**src/rtl/add_seq_pkg.sv**
```systemverilog
// add_seq_pkg: shared types and constants for the multi-cycle add_seq adder.
// Holds the FSM state encoding, the default slice width, the operation
// select codes and a small helper for signed-overflow detection.
package add_seq_pkg;

    // Default slice width; the top derives its own HALF from WIDTH.
    localparam int HALF_DEFAULT = 16;

    // Operation select codes (latched with the operands when subtract is built in).
    localparam logic OP_ADD = 1'b0;
    localparam logic OP_SUB = 1'b1;

    // Sequencer states: accept, low slice, high slice, result handshake.
    typedef enum logic [1:0] {
        ST_IDLE = 2'd0,
        ST_LO   = 2'd1,
        ST_HI   = 2'd2,
        ST_DONE = 2'd3
    } state_t;

    // Two's-complement overflow: both addends share a sign that the sum lacks.
    function automatic logic signed_ovf(input logic a_msb,
                                        input logic b_msb,
                                        input logic s_msb);
        return (a_msb == b_msb) && (s_msb != a_msb);
    endfunction

endpackage

```
**src/rtl/add_seq_slice.sv**
```systemverilog
// add_slice: purely combinational HALF-bit adder slice with carry in/out.
// One instance is time-shared by add_seq for both operand halves.
module add_slice #(
    parameter int HALF = 16
) (
    input  logic [HALF-1:0] a,
    input  logic [HALF-1:0] b,
    input  logic            cin,
    output logic [HALF-1:0] sum,
    output logic            cout
);

    logic [HALF:0] full;

    // Widen by one bit so the carry out falls into the top bit of the result.
    always_comb begin
        full = {1'b0, a} + {1'b0, b} + {{HALF{1'b0}}, cin};
        sum  = full[HALF-1:0];
        cout = full[HALF];
    end

endmodule

```
**src/rtl/add_seq.sv**
```systemverilog
// add_seq: multi-cycle WIDTH-bit adder built from one shared HALF-bit slice.
// Operands are accepted on a valid/ready handshake, the low half is added in
// LO, the high half (with the registered mid carry) in HI, and the registered
// sum and flags are offered on a second valid/ready handshake from DONE.
// WIDTH must be even and at least 4.
// Optional feature: define ADD_SEQ_SUB_SEL_EN to add the in_sub port, which
// turns the operation into a-b (b inverted, carry-in of 1, carry = not borrow).
module add_seq
    import add_seq_pkg::*;
#(
    parameter int WIDTH = 2 * HALF_DEFAULT
) (
    input  logic             clk,
    input  logic             rst_n,
    input  logic             in_valid,
    output logic             in_ready,
    input  logic [WIDTH-1:0] in_a,
    input  logic [WIDTH-1:0] in_b,
`ifdef ADD_SEQ_SUB_SEL_EN
    input  logic             in_sub,
`endif
    output logic             out_valid,
    input  logic             out_ready,
    output logic [WIDTH-1:0] out_sum,
    output logic             out_carry,
    output logic             out_ovf,
    output logic             out_zero
);

    localparam int HALF = WIDTH / 2;

    state_t           state;
    state_t           state_next;

    logic [WIDTH-1:0] a_reg;
    logic [WIDTH-1:0] b_reg;
    logic [HALF-1:0]  low_sum;
    logic             c_mid;

    logic             op_sel;
    logic [WIDTH-1:0] b_eff;
    logic             cin_lo;

    logic [HALF-1:0]  slice_a;
    logic [HALF-1:0]  slice_b;
    logic             slice_cin;
    logic [HALF-1:0]  slice_sum;
    logic             slice_cout;

    logic             accept;

    assign accept = (state == ST_IDLE) && in_valid;

`ifdef ADD_SEQ_SUB_SEL_EN
    logic op_reg;

    // Latch the operation alongside the operands so later in_sub changes are ignored.
    always_ff @(posedge clk or negedge rst_n) begin
        if (!rst_n) begin
            op_reg <= OP_ADD;
        end else if (accept) begin
            op_reg <= in_sub;
        end
    end

    assign op_sel = op_reg;
`else
    assign op_sel = OP_ADD;
`endif

    // Subtraction is a + ~b + 1; the +1 enters as the low-slice carry-in.
    always_comb begin
        b_eff  = (op_sel == OP_SUB) ? ~b_reg : b_reg;
        cin_lo = (op_sel == OP_SUB);
    end

    // Steer the low or high operand halves into the shared slice.
    always_comb begin
        slice_a   = a_reg[HALF-1:0];
        slice_b   = b_eff[HALF-1:0];
        slice_cin = cin_lo;
        if (state == ST_HI) begin
            slice_a   = a_reg[WIDTH-1:HALF];
            slice_b   = b_eff[WIDTH-1:HALF];
            slice_cin = c_mid;
        end
    end

    add_slice #(
        .HALF (HALF)
    ) u_slice (
        .a    (slice_a),
        .b    (slice_b),
        .cin  (slice_cin),
        .sum  (slice_sum),
        .cout (slice_cout)
    );

    // State register; reset drops any in-flight operation back to IDLE.
    always_ff @(posedge clk or negedge rst_n) begin
        if (!rst_n) begin
            state <= ST_IDLE;
        end else begin
            state <= state_next;
        end
    end

    // Next-state logic: fixed two-step walk through the slices, then wait for the consumer.
    always_comb begin
        state_next = state;
        case (state)
            ST_IDLE: if (in_valid)  state_next = ST_LO;
            ST_LO:                  state_next = ST_HI;
            ST_HI:                  state_next = ST_DONE;
            ST_DONE: if (out_ready) state_next = ST_IDLE;
            default:                state_next = ST_IDLE;
        endcase
    end

    // Handshake outputs are pure decodes of the current state.
    always_comb begin
        in_ready  = (state == ST_IDLE);
        out_valid = (state == ST_DONE);
    end

    // Datapath: capture operands, then the low half, then the full result and flags.
    always_ff @(posedge clk or negedge rst_n) begin
        if (!rst_n) begin
            a_reg     <= '0;
            b_reg     <= '0;
            low_sum   <= '0;
            c_mid     <= 1'b0;
            out_sum   <= '0;
            out_carry <= 1'b0;
            out_ovf   <= 1'b0;
            out_zero  <= 1'b0;
        end else begin
            case (state)
                ST_IDLE: begin
                    if (in_valid) begin
                        a_reg <= in_a;
                        b_reg <= in_b;
                    end
                end
                ST_LO: begin
                    low_sum <= slice_sum;
                    c_mid   <= slice_cout;
                end
                ST_HI: begin
                    out_sum   <= {slice_sum, low_sum};
                    out_carry <= slice_cout;
                    out_ovf   <= signed_ovf(a_reg[WIDTH-1], b_eff[WIDTH-1],
                                            slice_sum[HALF-1]);
                    out_zero  <= (slice_sum == '0) && (low_sum == '0);
                end
                default: begin
                end
            endcase
        end
    end

endmodule

```
**config.mk**
```make
export PLATFORM = asap7
export DESIGN_NAME = add_seq
export DESIGN_NICKNAME = d
export VERILOG_FILES = /design/src/rtl/add_seq_pkg.sv /design/src/rtl/add_seq_slice.sv /design/src/rtl/add_seq.sv
export SDC_FILE = /design/constraint.sdc
export NUM_CORES = 1
export LEC_CHECK = 0
export BUFFER_PORTS_ARGS = -buffer_cell BUFx2_ASAP7_75t_R
export CORE_ASPECT_RATIO = 0.75
export CORE_MARGIN = 1
export CORE_UTILIZATION = 46
export CORNER = TC
export CTS_CLUSTER_DIAMETER = 30
export DETAILED_ROUTE_END_ITERATION = 8
export GPL_TIMING_DRIVEN = 0
export MAX_ROUTING_LAYER = M5
export PLACE_DENSITY_LB_ADDON = 0.2
export SYNTH_ARGS = -nofsm -noshare
export SYNTH_HDL_FRONTEND = slang
export SYNTH_HIERARCHICAL = 1
export SYNTH_MINIMUM_KEEP_SIZE = 0
export SYNTH_SLANG_ARGS = --single-unit
```
**constraint.sdc**
```tcl
# times in ps, capacitances in fF
create_clock -name clk -period 610 [get_ports clk]
set_input_delay 30.5 -clock clk [delete_from_list [all_inputs] [get_ports clk]]
set_output_delay 30.5 -clock clk [all_outputs]
set_load 5 [all_outputs]
```
==> results of run 1 <==
[worst max-delay path, delay by kind of cell (launching register included)]
family	cells	cell delay [ps]
buffers and inverters	4	100
AND/OR/NAND/NOR	4	158
adder cells (fa/ha/maj)	3	89
flip-flops	1	60
AO/OA/AOI/OAI	6	156
[synthesized netlist by cell type (all sizes together)]
master,instances
XOR2,14
OR2,1
AND2,16
OR4,4
OR3,6
AND3,57
BUF,37
TIEHI,1
OAI21,4
DFFASRHQN,118
FA,2
INV,58
AND4,6
AO211,3
OA211,6
AO221,2
AO21,105
NAND2,35
NOR3,1
AO32,1
AOI211,1
AOI221,1
MAJ,15
XNOR2,10
OA21,19
AOI21,37
NOR2,89
OR5,3
[layout make-up]
class / count / area [sq um]
buffer: 37 / 3.44
multi-input combinational: 438 / 44.1
tap: 90 / 2.62
timing repair buffer: 303 / 22.9
inverter: 58 / 2.60
fill: 1023 / 70.3
sequential: 118 / 44.7
tie: 118 / 5.16
clock inverter: 6 / 0.467
clock buffer: 25 / 4.55
[metal layers]
layer | share of wire (%) | track usage (%) | wire length (um)
M7 | 0 | - | 0
M5 | 2.3 | 2.41 | 53
M2 | 36 | 22.1 | 816
M6 | 0 | - | 0
M4 | 8.4 | 2.82 | 190
M3 | 53 | 21.9 | 1200
[cell families (layout without fill, tap and decap cells)]
logic type	after synthesis	in the layout	share of synthesized area (%)
simple gates	218	218	20.8
compound gates	179	179	19.1
flops	118	118	47.2
buf+inv	95	429	6.19
xor+xnor	24	24	4.08
fa+ha+maj	17	17	2.51
other cells	1	118	0.0462
[through the flow]
stage / setup TNS (ps) / hold slack [ps] / setup slack (ps)
global placement: -5.30 / 55.1 / -5.30
global route: 0 / 0.182 / 3.02
CTS: 0 / 0.0188 / 7.16
detailed placement: -14.8 / 49.1 / -14.8
floorplan: 0 / 9.34 / 41.2
finish: 0 / 2.92 / 17.8
[what timing repair did]
action                                 4_1_cts  5_1_grt
setup buffers                                0        2
gates resized for setup                      5        5
endpoints found under the hold margin       97       34
hold buffers                               161       34
setup endpoints to repair                    1        1
pin swaps                                    0        2
[final timing paths]
kind / endpoint / slack [ps] / cells after the start
max: out_zero / 18 / 17
min: b_reg[8] / 3 / 4
max reg2reg: out_zero / 18 / 17
min reg2reg: out_zero / 56 / 1
max in group asynchronous: a_reg[8] / 526 / 5
min in group asynchronous: a_reg[29] / 15 / 5
==> run summary, run 1 <==
The run finished with clean final reports. Walking the worst path, the cells encountered are BUFx4f, INVx3, NAND2x2, BUFx6f, AOI21x1, FAx1, INVx1, FAx1, MAJx2, AO211x2, AO21x2, OA211x2, AO211x2, OR4x1, OR5x1, OR5x1, OAI21x1. The clock skew came out at 5.75 ps. The floorplan die height came out at 14.4 um. Counting distinct cell types in the post-synthesis netlist gives 38. In this run the worst hold path is classified as input pin to register. The number of instances in the placed design is 965.

The number of top-level design ports came out at 105. The worst slew slack as a fraction of its limit came out at 56.8%. Setup violations remaining at the end of the flow were counted as 0. The delay of the slowest cell on the worst path came out at 60 ps. The mean post-synth cell area is 0.145 sq um. The clock latency on the worst-skew pair is 84 ps. After detailed routing, the average wire length per cell comes to 1.89 um. Summed over its instances, the top area cell type makes up 47.2% of the synthesized netlist area. The netlist area before placement came out at 94.7 sq um. The area after detailed placement came out at 111 sq um. The root buffer cell is BUFx4_ASAP7_75t_R. The die is 18.6 um wide. At the end of routability-driven placement, the weighted congestion stood at 0.626. In this run the most critical hold path is launched from in_b[8]. The highest fanout seen on the critical path came out at 10. Among all stages on the critical path, the largest delay is contributed by DFFASRHQNx1_ASAP7_75t_R. The shortest period the worst path allows came out at 592 ps. The post-layout utilization of the core is 65.0%. STA classifies the critical path startpoint as a register. The first routing iteration left 98 violations. Once detail routing completed, the nets flagged for antenna violations numbered 0. The net count of the finished layout is 1161. The total congestion overflow came out at 0. The Yosys warning count is 33.

The initial cell density of the core is 47.2%. The total area inside the core boundary comes to 201 sq um. Entering global routing, the biggest net connects 46 pins. The launching point of the worst reg2reg path is state[1]. The critical path is of the register to register type. The design area came out at 130 sq um. The number of max-slew violations in the final report came out at 0. The pre-antenna-repair detailed-routing pass consisted of 4 iterations. The arrival time of the worst setup path is 654 ps. Static timing analysis puts the maximum clock frequency at 1690 MHz. The required time of the critical path is 672 ps. The first global-routing pass estimated 3490 um of wire. Setup repair after global routing left no endpoint under its margin. The sum of net half-perimeters after detailed placement came out at 1590 um. The detail-routed via count per cell came out at 6.41.

The critical path startpoint is state[1]. The full die area is 268 sq um. The total CTS buffers is 17. The count of inserted antenna diode cells came out at 0. The post-route netlist has 41.8% of its cells at a drive strength greater than 1.

Detailed routing inserted a total of 7652 vias. The quantity of I/O buffers inserted on ports is 104. The non-filler instance count after layout came out at 1193. TritonCTS built the clock tree. Compared with the post-synthesis result, the final layout area differs by 37.8%.

The critical path capture point type is a register. The H-tree depth reported by CTS came out at 4. After clock tree synthesis, the clock-pin slew on the worst setup and hold paths is 15 ps. Leaving out fill and tap cells, the most frequent cell in the layout is BUFx2_ASAP7_75t_R. The gate count of the mapped netlist is 652. The final critical path takes up 97.1% of the cycle.

The global-route usage over all layers is 13.2%. The routed wire length came out at 2260 um. The number of design rule violations left after detail routing is 0. The number of maximum-capacitance constraint violations is 0. After synthesis, flip-flops and latches occupy 47.2% of the total area.

CTS saw 118 sinks. The initialized floorplan defines 45 standard-cell rows. The transition at the pin with the smallest max-transition slack came out at 138 ps. The final-report hold violation count is 0. The maximum count of clock buffers along a single path came out at 2. By area the synthesized netlist is led by DFFASRHQNx1_ASAP7_75t_R, AO21x1_ASAP7_75t_R, NOR2x1_ASAP7_75t_R.

Counting flops and latches in the post-synthesis netlist gives 118. The largest total area in the synthesized netlist belongs to DFFASRHQNx1_ASAP7_75t_R. Leaving out fill and tap cells, the most frequent cells in the layout are BUFx2_ASAP7_75t_R, DFFASRHQNx1_ASAP7_75t_R, TIEHIx1_ASAP7_75t_R. The number of global-route vias before repair is 7363.
Power of run 1 is left out: the tool's default activity adds up to more than one toggle a clock period on the data nets, which glitch-free logic cannot reach.
==> run 2: changes to the inputs <==
--- a/config.mk
+++ b/config.mk
@@ -5,6 +5,7 @@
 export SDC_FILE = /design/constraint.sdc
 export NUM_CORES = 1
 export LEC_CHECK = 0
+export ABC_AREA = 1
 export BUFFER_PORTS_ARGS = -buffer_cell BUFx2_ASAP7_75t_R
 export CORE_ASPECT_RATIO = 0.75
 export CORE_MARGIN = 1
==> run summary, run 2 <==
The routed wire length came out at 2280 um (was 2260 um). The CTS tree is built (unchanged). The achievable clock frequency came out at 1810 MHz (was 1690 MHz).

The arrival time of the worst setup path came to 614 ps (was 654 ps). The count of clock tree sinks came out at 118 (unchanged). The worst setup path category was register to register (unchanged). The worst slew slack as a fraction of its limit came to 69.3% (was 56.8%).

The sequential fraction of the synthesis area came out at 44.4% (was 47.2%). The full die area is 283 sq um (was 268 sq um). The post-detailed-route count of antenna-violating nets is 0 (unchanged).

The library cell occupying the most area in the post-synthesis netlist is DFFASRHQNx1_ASAP7_75t_R (unchanged). The via count of the routed design is 7800 (was 7652). The number of top-level design ports is 105 (unchanged). The launching point of the worst reg2reg path is state[1] (unchanged).

Most frequent cells in the layout: BUFx2_ASAP7_75t_R, AO21x1_ASAP7_75t_R, NOR2x1_ASAP7_75t_R (was BUFx2_ASAP7_75t_R, DFFASRHQNx1_ASAP7_75t_R, TIEHIx1_ASAP7_75t_R). The total CTS buffers came out at 17 (unchanged). The share of layout cells above drive strength 1 came out at 38.3% (was 41.8%). The critical path capture point type is a register (unchanged). Post-synth top cells: AO21x1_ASAP7_75t_R, NOR2x1_ASAP7_75t_R, DFFASRHQNx1_ASAP7_75t_R, INVx1_ASAP7_75t_R, OAI21x1_ASAP7_75t_R (was DFFASRHQNx1_ASAP7_75t_R, AO21x1_ASAP7_75t_R, NOR2x1_ASAP7_75t_R, AND3x1_ASAP7_75t_R, INVx1_ASAP7_75t_R). The count of unique library cells instantiated by Yosys came to 30 (was 38). The Yosys warning count is 33 (unchanged). The netlist area before placement is 101 sq um (was 94.7 sq um). Unrepaired setup endpoints after global routing: no (unchanged). The number of design rule violations left after detail routing came out at 0 (unchanged). The number of maximum-capacitance constraint violations was 0 (unchanged). The number of global-route vias before repair is 7356 (was 7363). The number of placement rows is 47 (was 45). The mean post-synth cell area is 0.144 sq um (was 0.145 sq um).

Status: finished clean (unchanged). The clock skew is 6.12 ps (was 5.75 ps). The most used standard cell by instance count after synthesis is AO21x1_ASAP7_75t_R (was DFFASRHQNx1_ASAP7_75t_R). The worst hold path class is input pin to asynchronous set/reset pin (was input pin to register). The count of inserted antenna diode cells came out at 0 (unchanged).

The global placer's final weighted congestion came to 0.596 (was 0.626). The sequential cell area is 44.7 sq um (unchanged). The placeable core region came to 217 sq um (was 201 sq um). The final-report hold violation count is 0 (unchanged). The global-route usage over all layers came out at 13.1% (was 13.2%). The detail-routed via count per cell is 6.26 (was 6.41). The total congestion overflow came to 0 (unchanged). The area after detailed placement came to 117 sq um (was 111 sq um).

The layout filler cell count is 1169 (was 1023). The maximum count of clock buffers along a single path came out at 2 (unchanged). The critical path startpoint was state[1] (unchanged).

The clock edge transition at the registers on the reported setup and hold paths came out at 16 ps (was 15 ps). The most frequent standard cell in the layout excluding fill and tap cells is BUFx2_ASAP7_75t_R (unchanged). The required time of the critical path came out at 673 ps (was 672 ps). The top cell type's share of synthesized area is 44.4% (was 47.2%). The highest fanout seen on the critical path came to 10 (unchanged). Most area-consuming cells after synthesis: DFFASRHQNx1_ASAP7_75t_R, AO21x1_ASAP7_75t_R, NOR2x1_ASAP7_75t_R (unchanged).

The sum of net half-perimeters after detailed placement came out at 1630 um (was 1590 um). The minimum setup slack among reg-to-reg paths came out at 59 ps (was 18 ps). The clock latency on the worst-skew pair came out at 85 ps (was 84 ps). The number of search-and-repair iterations in the first detailed-routing pass came out at 4 (unchanged). Critical path, cell by cell: INVx2, BUFx2, AO21x1, OAI21x1, FAx1, INVx2, FAx1, INVx1, NAND2x1, AO21x1, INVx2, NAND2x2, NAND2x2, XOR2x1, NOR2x1, AND3x1, NAND2x1, OAI21x1 (was BUFx4f, INVx3, NAND2x2, BUFx6f, AOI21x1, FAx1, INVx1, FAx1, MAJx2, AO211x2, AO21x2, OA211x2, AO211x2, OR4x1, OR5x1, OR5x1, OAI21x1). The wire length of the first global-routing pass came to 3630 um (was 3490 um).

Among the stages of the critical path, the cell type that occurs most often is INVx2_ASAP7_75t_R. The number of max-slew violations in the final report came to 0 (unchanged). The design area is 137 sq um (was 130 sq um). The H-tree depth reported by CTS is 4 (unchanged).

The gate count of the mapped netlist came out at 702 (was 652). The detailed router's first-iteration violation count came out at 156 (was 98). The share of the clock period used by the worst path came to 90.4% (was 97.1%). The post-layout utilization of the core is 63.2% (was 65.0%). The startpoint class of the critical path is a register (unchanged). The synthesis-to-layout area growth was 35.7% (was 37.8%). The initial cell density of the core was 46.6% (was 47.2%). The shortest period the worst path allows came out at 551 ps (was 592 ps). The floorplan die height came to 14.8 um (was 14.4 um).

The setup-violating endpoint count in the final report came out at 0 (unchanged). The worst-case hold slack is 2.62 ps (was 2.92 ps). The transition at the pin with the smallest max-transition slack was 98.3 ps (was 138 ps). The root buffer cell is BUFx4_ASAP7_75t_R (unchanged). The fraction of synthesis flops using an asynchronous set or reset pin was 100% (unchanged).

The critical path's slowest cell was DFFASRHQNx1_ASAP7_75t_R (unchanged). The number of nets in the finished design is 1210 (was 1161). The post-CTS setup buffer count came out at 0 (unchanged). The area used by multi-input combinational logic came out at 49.2 sq um (was 44.1 sq um).

The die span in x is 19.1 um (was 18.6 um). The flip-flop and latch count after synthesis came out at 118 (unchanged). The quantity of I/O buffers inserted on ports was 104 (unchanged). The largest net degree at the start of global routing is 58 (was 46). The delay of the slowest cell on the worst path is 87 ps (was 60 ps). The final total negative setup slack is 0 ps (unchanged). The wire length per cell after detailed routing is 1.83 um (was 1.89 um). The most frequently used flop master after synthesis was DFFASRHQNx1_ASAP7_75t_R (unchanged).
[run 2: per-stage QoR]
stage                     std cells  setup WS (ps)
final                          1247           58.7
after detailed placement       1019           64.7
after global routing           1247           34.7
after floorplan                 819            119
after global placement         1017           66.2
after CTS                      1231           60.9
[run 2: layer usage]
| layer | routed length [um] | up-vias | track usage (%) |
|---|---|---|---|
| M2 | 942 | 4253 | 24.8 |
| M6 | 0 | 0 | - |
| M7 | 0 | - | - |
| M1 | - | 3012 | - |
| M3 | 1060 | 461 | 18.9 |
| M5 | 52 | 0 | 2.28 |
| M4 | 218 | 74 | 3.38 |
[run 2: final cells by class]
| cell class | count | share of cell area [%] |
|---|---|---|
| Multi-Input combinational cell | 488 | 36.0 |
| Sequential cell | 118 | 32.7 |
| Inverter | 61 | 2.02 |
| Tie cell | 118 | 3.77 |
| Clock inverter | 8 | 0.511 |
| Timing Repair Buffer | 302 | 16.6 |
| Tap cell | 94 | 2.00 |
| Clock buffer | 24 | 3.44 |
| Buffer | 34 | 2.96 |
[run 2: worst paths after layout]
kind / end / cells past startpoint
max: out_zero / 18
min: out_sum[13] / 4
max reg2reg: out_zero / 18
min reg2reg: out_ovf / 1
max in group asynchronous: a_reg[27] / 4
min in group clk: b_reg[26] / 4
[run 2: critical path: cells and delay by family, from the launching register on]
family	cells	cell delay, ps
buffers and inverters	5	143
AND/OR/NAND/NOR	6	100
flip-flops	1	87
AO/OA/AOI/OAI	4	82
adder cells (fa/ha/maj)	2	78
XOR/XNOR	1	30
[run 2: cell families (layout without fill, tap and decap cells)]
logic type | after synthesis | after routing | share of synthesized area [%]
other cells | 1 | 118 | 0.0434
fa+ha+maj | 2 | 2 | 0.405
xor+xnor | 32 | 32 | 5.12
simple gates | 225 | 225 | 21.4
buf+inv | 95 | 429 | 6.77
compound gates | 229 | 229 | 21.9
flops | 118 | 118 | 44.4
[run 2: what timing repair did]
| action | in CTS | in global routing |
|---|---|---|
| hold endpoints to repair | 103 | 16 |
| hold buffers | 180 | 16 |
| gates resized for setup | 0 | 0 |
Power of run 2 is left out for the same reason.
==> run 3: changes to the inputs <==
--- a/config.mk
+++ b/config.mk
@@ -18,6 +18,4 @@
 export PLACE_DENSITY_LB_ADDON = 0.2
 export SYNTH_ARGS = -nofsm -noshare
 export SYNTH_HDL_FRONTEND = slang
-export SYNTH_HIERARCHICAL = 1
-export SYNTH_MINIMUM_KEEP_SIZE = 0
 export SYNTH_SLANG_ARGS = --single-unit
==> run summary, run 3 <==
The floorplan die height is 15.1 um (was 14.8 um). The mean post-synth cell area came out at 0.139 sq um (was 0.144 sq um). Most area-consuming cells after synthesis: DFFASRHQNx1_ASAP7_75t_R, NOR2x1_ASAP7_75t_R, AO21x1_ASAP7_75t_R (was DFFASRHQNx1_ASAP7_75t_R, AO21x1_ASAP7_75t_R, NOR2x1_ASAP7_75t_R). The number of placement rows came out at 48 (was 47). The number of cells on the worst hold path is 4.

The delay of the slowest cell on the worst path is 70 ps (was 87 ps). The sequential fraction of the synthesis area is 42.4% (was 44.4%). The number of search-and-repair iterations in the first detailed-routing pass came out at 4 (unchanged). Most frequent cells in the layout: BUFx2_ASAP7_75t_R, NOR2x1_ASAP7_75t_R, DFFASRHQNx1_ASAP7_75t_R, TIEHIx1_ASAP7_75t_R, AO21x1_ASAP7_75t_R (was BUFx2_ASAP7_75t_R, AO21x1_ASAP7_75t_R, NOR2x1_ASAP7_75t_R).

The shortest period the worst path allows is 561 ps (was 551 ps). The critical path's slowest cell is DFFASRHQNx1_ASAP7_75t_R (unchanged). The flip-flop and latch count after synthesis came out at 118 (unchanged). The detail-routed via count per cell was 6.24 (was 6.26).

The critical path's most frequent cell is BUFx12f_ASAP7_75t_R (was INVx2_ASAP7_75t_R). The total congestion overflow came out at 0 (unchanged). The placeable core region is 226 sq um (was 217 sq um). The netlist area before placement was 105 sq um (was 101 sq um). The post-layout utilization of the core is 63.1% (was 63.2%).

The critical path buffer and inverter count is 7 (was 5). The H-tree depth reported by CTS is 4 (unchanged). The most frequently used flop master after synthesis is DFFASRHQNx1_ASAP7_75t_R (unchanged). The root buffer cell is BUFx4_ASAP7_75t_R (unchanged). The share of the clock period used by the worst path is 92.0% (was 90.4%). The required time of the critical path came to 673 ps (about the same). The critical path capture point type was a register (unchanged).

The largest net degree at the start of global routing came out at 46 (was 58). The highest fanout seen on the critical path came out at 19 (was 10). The count of clock tree sinks came out at 118 (unchanged). Post-synth top cells: NOR2x1_ASAP7_75t_R, DFFASRHQNx1_ASAP7_75t_R, AO21x1_ASAP7_75t_R, INVx1_ASAP7_75t_R, OAI21x1_ASAP7_75t_R (was AO21x1_ASAP7_75t_R, NOR2x1_ASAP7_75t_R, DFFASRHQNx1_ASAP7_75t_R, INVx1_ASAP7_75t_R, OAI21x1_ASAP7_75t_R). The synthesis-to-layout area growth is 35.2% (was 35.7%).

The transition at the pin with the smallest max-transition slack is 161 ps (was 98.3 ps). The layout filler cell count came out at 1249 (was 1169). The startpoint class of the critical path was a register (unchanged). The final total negative setup slack is 0 ps (unchanged).

The full die area was 294 sq um (was 283 sq um). The number of top-level design ports is 105 (unchanged). The maximum count of clock buffers along a single path was 2 (unchanged). The global placer's final weighted congestion came out at 0.647 (was 0.596). The Yosys warning count is 1 (was 33).

The achievable clock frequency came out at 1780 MHz (was 1810 MHz). The final-report hold violation count is 0 (unchanged). The gate count of the mapped netlist came out at 760 (was 702).

The most frequent standard cell in the layout excluding fill and tap cells was BUFx2_ASAP7_75t_R (unchanged). The initial cell density of the core came to 46.7% (was 46.6%). Critical path, cell by cell: BUFx12f, INVx8, NAND2x2, BUFx12f, BUFx12f, BUFx4f, AO21x1, FAx1, BUFx3, FAx1, INVx1, OR5x1, NOR3x1, NAND2x1, NOR2x1, NAND3x1, NOR2x1, NAND3x1, OAI21x1 (was INVx2, BUFx2, AO21x1, OAI21x1, FAx1, INVx2, FAx1, INVx1, NAND2x1, AO21x1, INVx2, NAND2x2, NAND2x2, XOR2x1, NOR2x1, AND3x1, NAND2x1, OAI21x1). The count of unique library cells instantiated by Yosys is 38 (was 30). The library cell occupying the most area in the post-synthesis netlist was DFFASRHQNx1_ASAP7_75t_R (unchanged). The CTS tree is built (unchanged).

The total CTS buffers came to 17 (unchanged). The clock skew came out at 7.26 ps (was 6.12 ps). The fraction of synthesis flops using an asynchronous set or reset pin is 100% (unchanged).

Status: finished clean (unchanged). The global routing M2 resource utilization came out at 26.1% (was 24.8%). The share of layout cells above drive strength 1 is 36.8% (was 38.3%). The top cell type's share of synthesized area came to 42.4% (was 44.4%). The number of design rule violations left after detail routing is 0 (unchanged).

The number of maximum-capacitance constraint violations came out at 0 (unchanged). The sum of net half-perimeters after detailed placement came to 1770 um (was 1630 um). The worst slew slack as a fraction of its limit is 49.6% (was 69.3%).

The wire length of the first global-routing pass came out at 3880 um (was 3630 um). The arrival time of the worst setup path came out at 624 ps (was 614 ps). The count of inserted antenna diode cells came out at 0 (unchanged).

The setup-violating endpoint count in the final report was 0 (unchanged). The detailed router's first-iteration violation count came out at 115 (was 156). The worst-case reg-to-reg path depth is 19 (was 18).

The quantity of I/O buffers inserted on ports came to 104 (unchanged). The number of global-route vias before repair came out at 7705 (was 7356). The most used standard cell by instance count after synthesis is NOR2x1_ASAP7_75t_R (was AO21x1_ASAP7_75t_R).

Unrepaired setup endpoints after global routing: no (unchanged). The family of cells with the greatest summed delay on the critical path is buffers and inverters (unchanged). The number of max-slew violations in the final report came out at 0 (unchanged). The wire length per cell after detailed routing came out at 1.86 um (was 1.83 um). The clock edge transition at the registers on the reported setup and hold paths is 16 ps (about the same). The worst hold path class is input pin to register (was input pin to asynchronous set/reset pin). The clock latency on the worst-skew pair is 86 ps (was 85 ps). The die span in x came to 19.5 um (was 19.1 um). The global-route usage over all layers came out at 13.5% (was 13.1%). The path length in cells of the critical path came out at 19 (was 18). The routed wire length is 2440 um (was 2280 um).

The number of nets in the finished design came out at 1275 (was 1210). The layer with the highest usage after global routing is M2 (unchanged). The worst setup path category is register to register (unchanged). The post-detailed-route count of antenna-violating nets came to 0 (unchanged).

The fraction of M3 tracks used by global routing is 20.2% (was 18.9%). The fraction of M4 tracks used by global routing came out at 2.28% (was 3.38%). The via count of the routed design came out at 8203 (was 7800).
-- run 3: logic make-up (layout without fill, tap and decap cells) --
logic type / Yosys count / in the layout / share of synthesized area [%]
other: 1 / 118 / 0.0415
DFF: 118 / 118 / 42.4
xor gates and xnor gates: 26 / 26 / 4.00
AOI/OAI and AO/OA: 213 / 213 / 20.6
and+or+nand+nor: 267 / 267 / 24.4
buffers and inverters: 133 / 474 / 8.16
adders and majority gates: 2 / 2 / 0.387
-- run 3: path summary, 6_finish.rpt --
| kind | start | to | slack, ps |
|---|---|---|---|
| max in group asynchronous | rst_n | b_reg[15] | 518 |
| setup reg to reg | state[1] | out_zero | 49 |
| hold reg to reg | out_ovf | out_ovf | 58 |
| setup / recovery | state[1] | out_zero | 49 |
| min in group asynchronous | rst_n | low_sum[10] | 12 |
| hold / removal | in_a[0] | a_reg[0] | 4 |
-- run 3: what timing repair did --
action / in CTS / in global routing
endpoints found under the setup margin: 1 / 4
resized for setup: 0 / 2
setup buffers: 2 / 1
hold buffers: 195 / 6
pin swaps: 2 / 1
hold endpoints to repair: 103 / 6
-- run 3: stage by stage --
| stage | hold WS (ps) | std cells | setup WS [ps] | area (sq um) |
|---|---|---|---|---|
| 2_1_floorplan | 9.34 | 877 | 41.4 | 111 |
| 3_3_place_gp | 54.7 | 1077 | -43.5 | 121 |
| 3_5_place_dp | 54.5 | 1079 | -45.1 | 122 |
| 4_1_cts | 0.158 | 1308 | 6.19 | 142 |
| 5_1_grt | 0.292 | 1314 | 17.3 | 143 |
| 6_report | 3.61 | 1314 | 48.8 | 143 |
-- run 3: worst register-to-register path, stage by stage (launching register included) --
cell	delay (ps)
DFFASRHQNx1_ASAP7_75t_R	70
BUFx12f_ASAP7_75t_R	29
INVx8_ASAP7_75t_R	10
NAND2x2_ASAP7_75t_R	22
BUFx12f_ASAP7_75t_R	32
BUFx12f_ASAP7_75t_R	25
BUFx4f_ASAP7_75t_R	43
AO21x1_ASAP7_75t_R	33
FAx1_ASAP7_75t_R	25
BUFx3_ASAP7_75t_R	29
FAx1_ASAP7_75t_R	56
INVx1_ASAP7_75t_R	19
OR5x1_ASAP7_75t_R	52
NOR3x1_ASAP7_75t_R	18
NAND2x1_ASAP7_75t_R	12
NOR2x1_ASAP7_75t_R	15
NAND3x1_ASAP7_75t_R	13
NOR2x1_ASAP7_75t_R	14
NAND3x1_ASAP7_75t_R	11
OAI21x1_ASAP7_75t_R	13
-- run 3: layout make-up --
class / count / area [sq um] / share of cell area (%)
Buffer: 36 / 4.13 / 2.89
Clock buffer: 18 / 3.54 / 2.48
Clock inverter: 14 / 2.45 / 1.72
Inverter: 96 / 4.45 / 3.12
Multi-Input combinational cell: 508 / 52.1 / 36.5
Sequential cell: 118 / 44.7 / 31.4
Tap cell: 96 / 2.80 / 1.96
Tie cell: 118 / 5.16 / 3.62
Timing Repair Buffer: 310 / 23.3 / 16.3
-- run 3: layer usage --
metal / wire length, um / part of all wire (%) / vias up
M1: - / - / 3169
M2: 1020 / 42 / 4458
M3: 1150 / 47 / 512
M4: 224 / 9.2 / 64
M5: 44 / 1.8 / 0
M6: 0 / 0 / 0
M7: 0 / 0 / -
Power of run 3 is left out for the same reason.
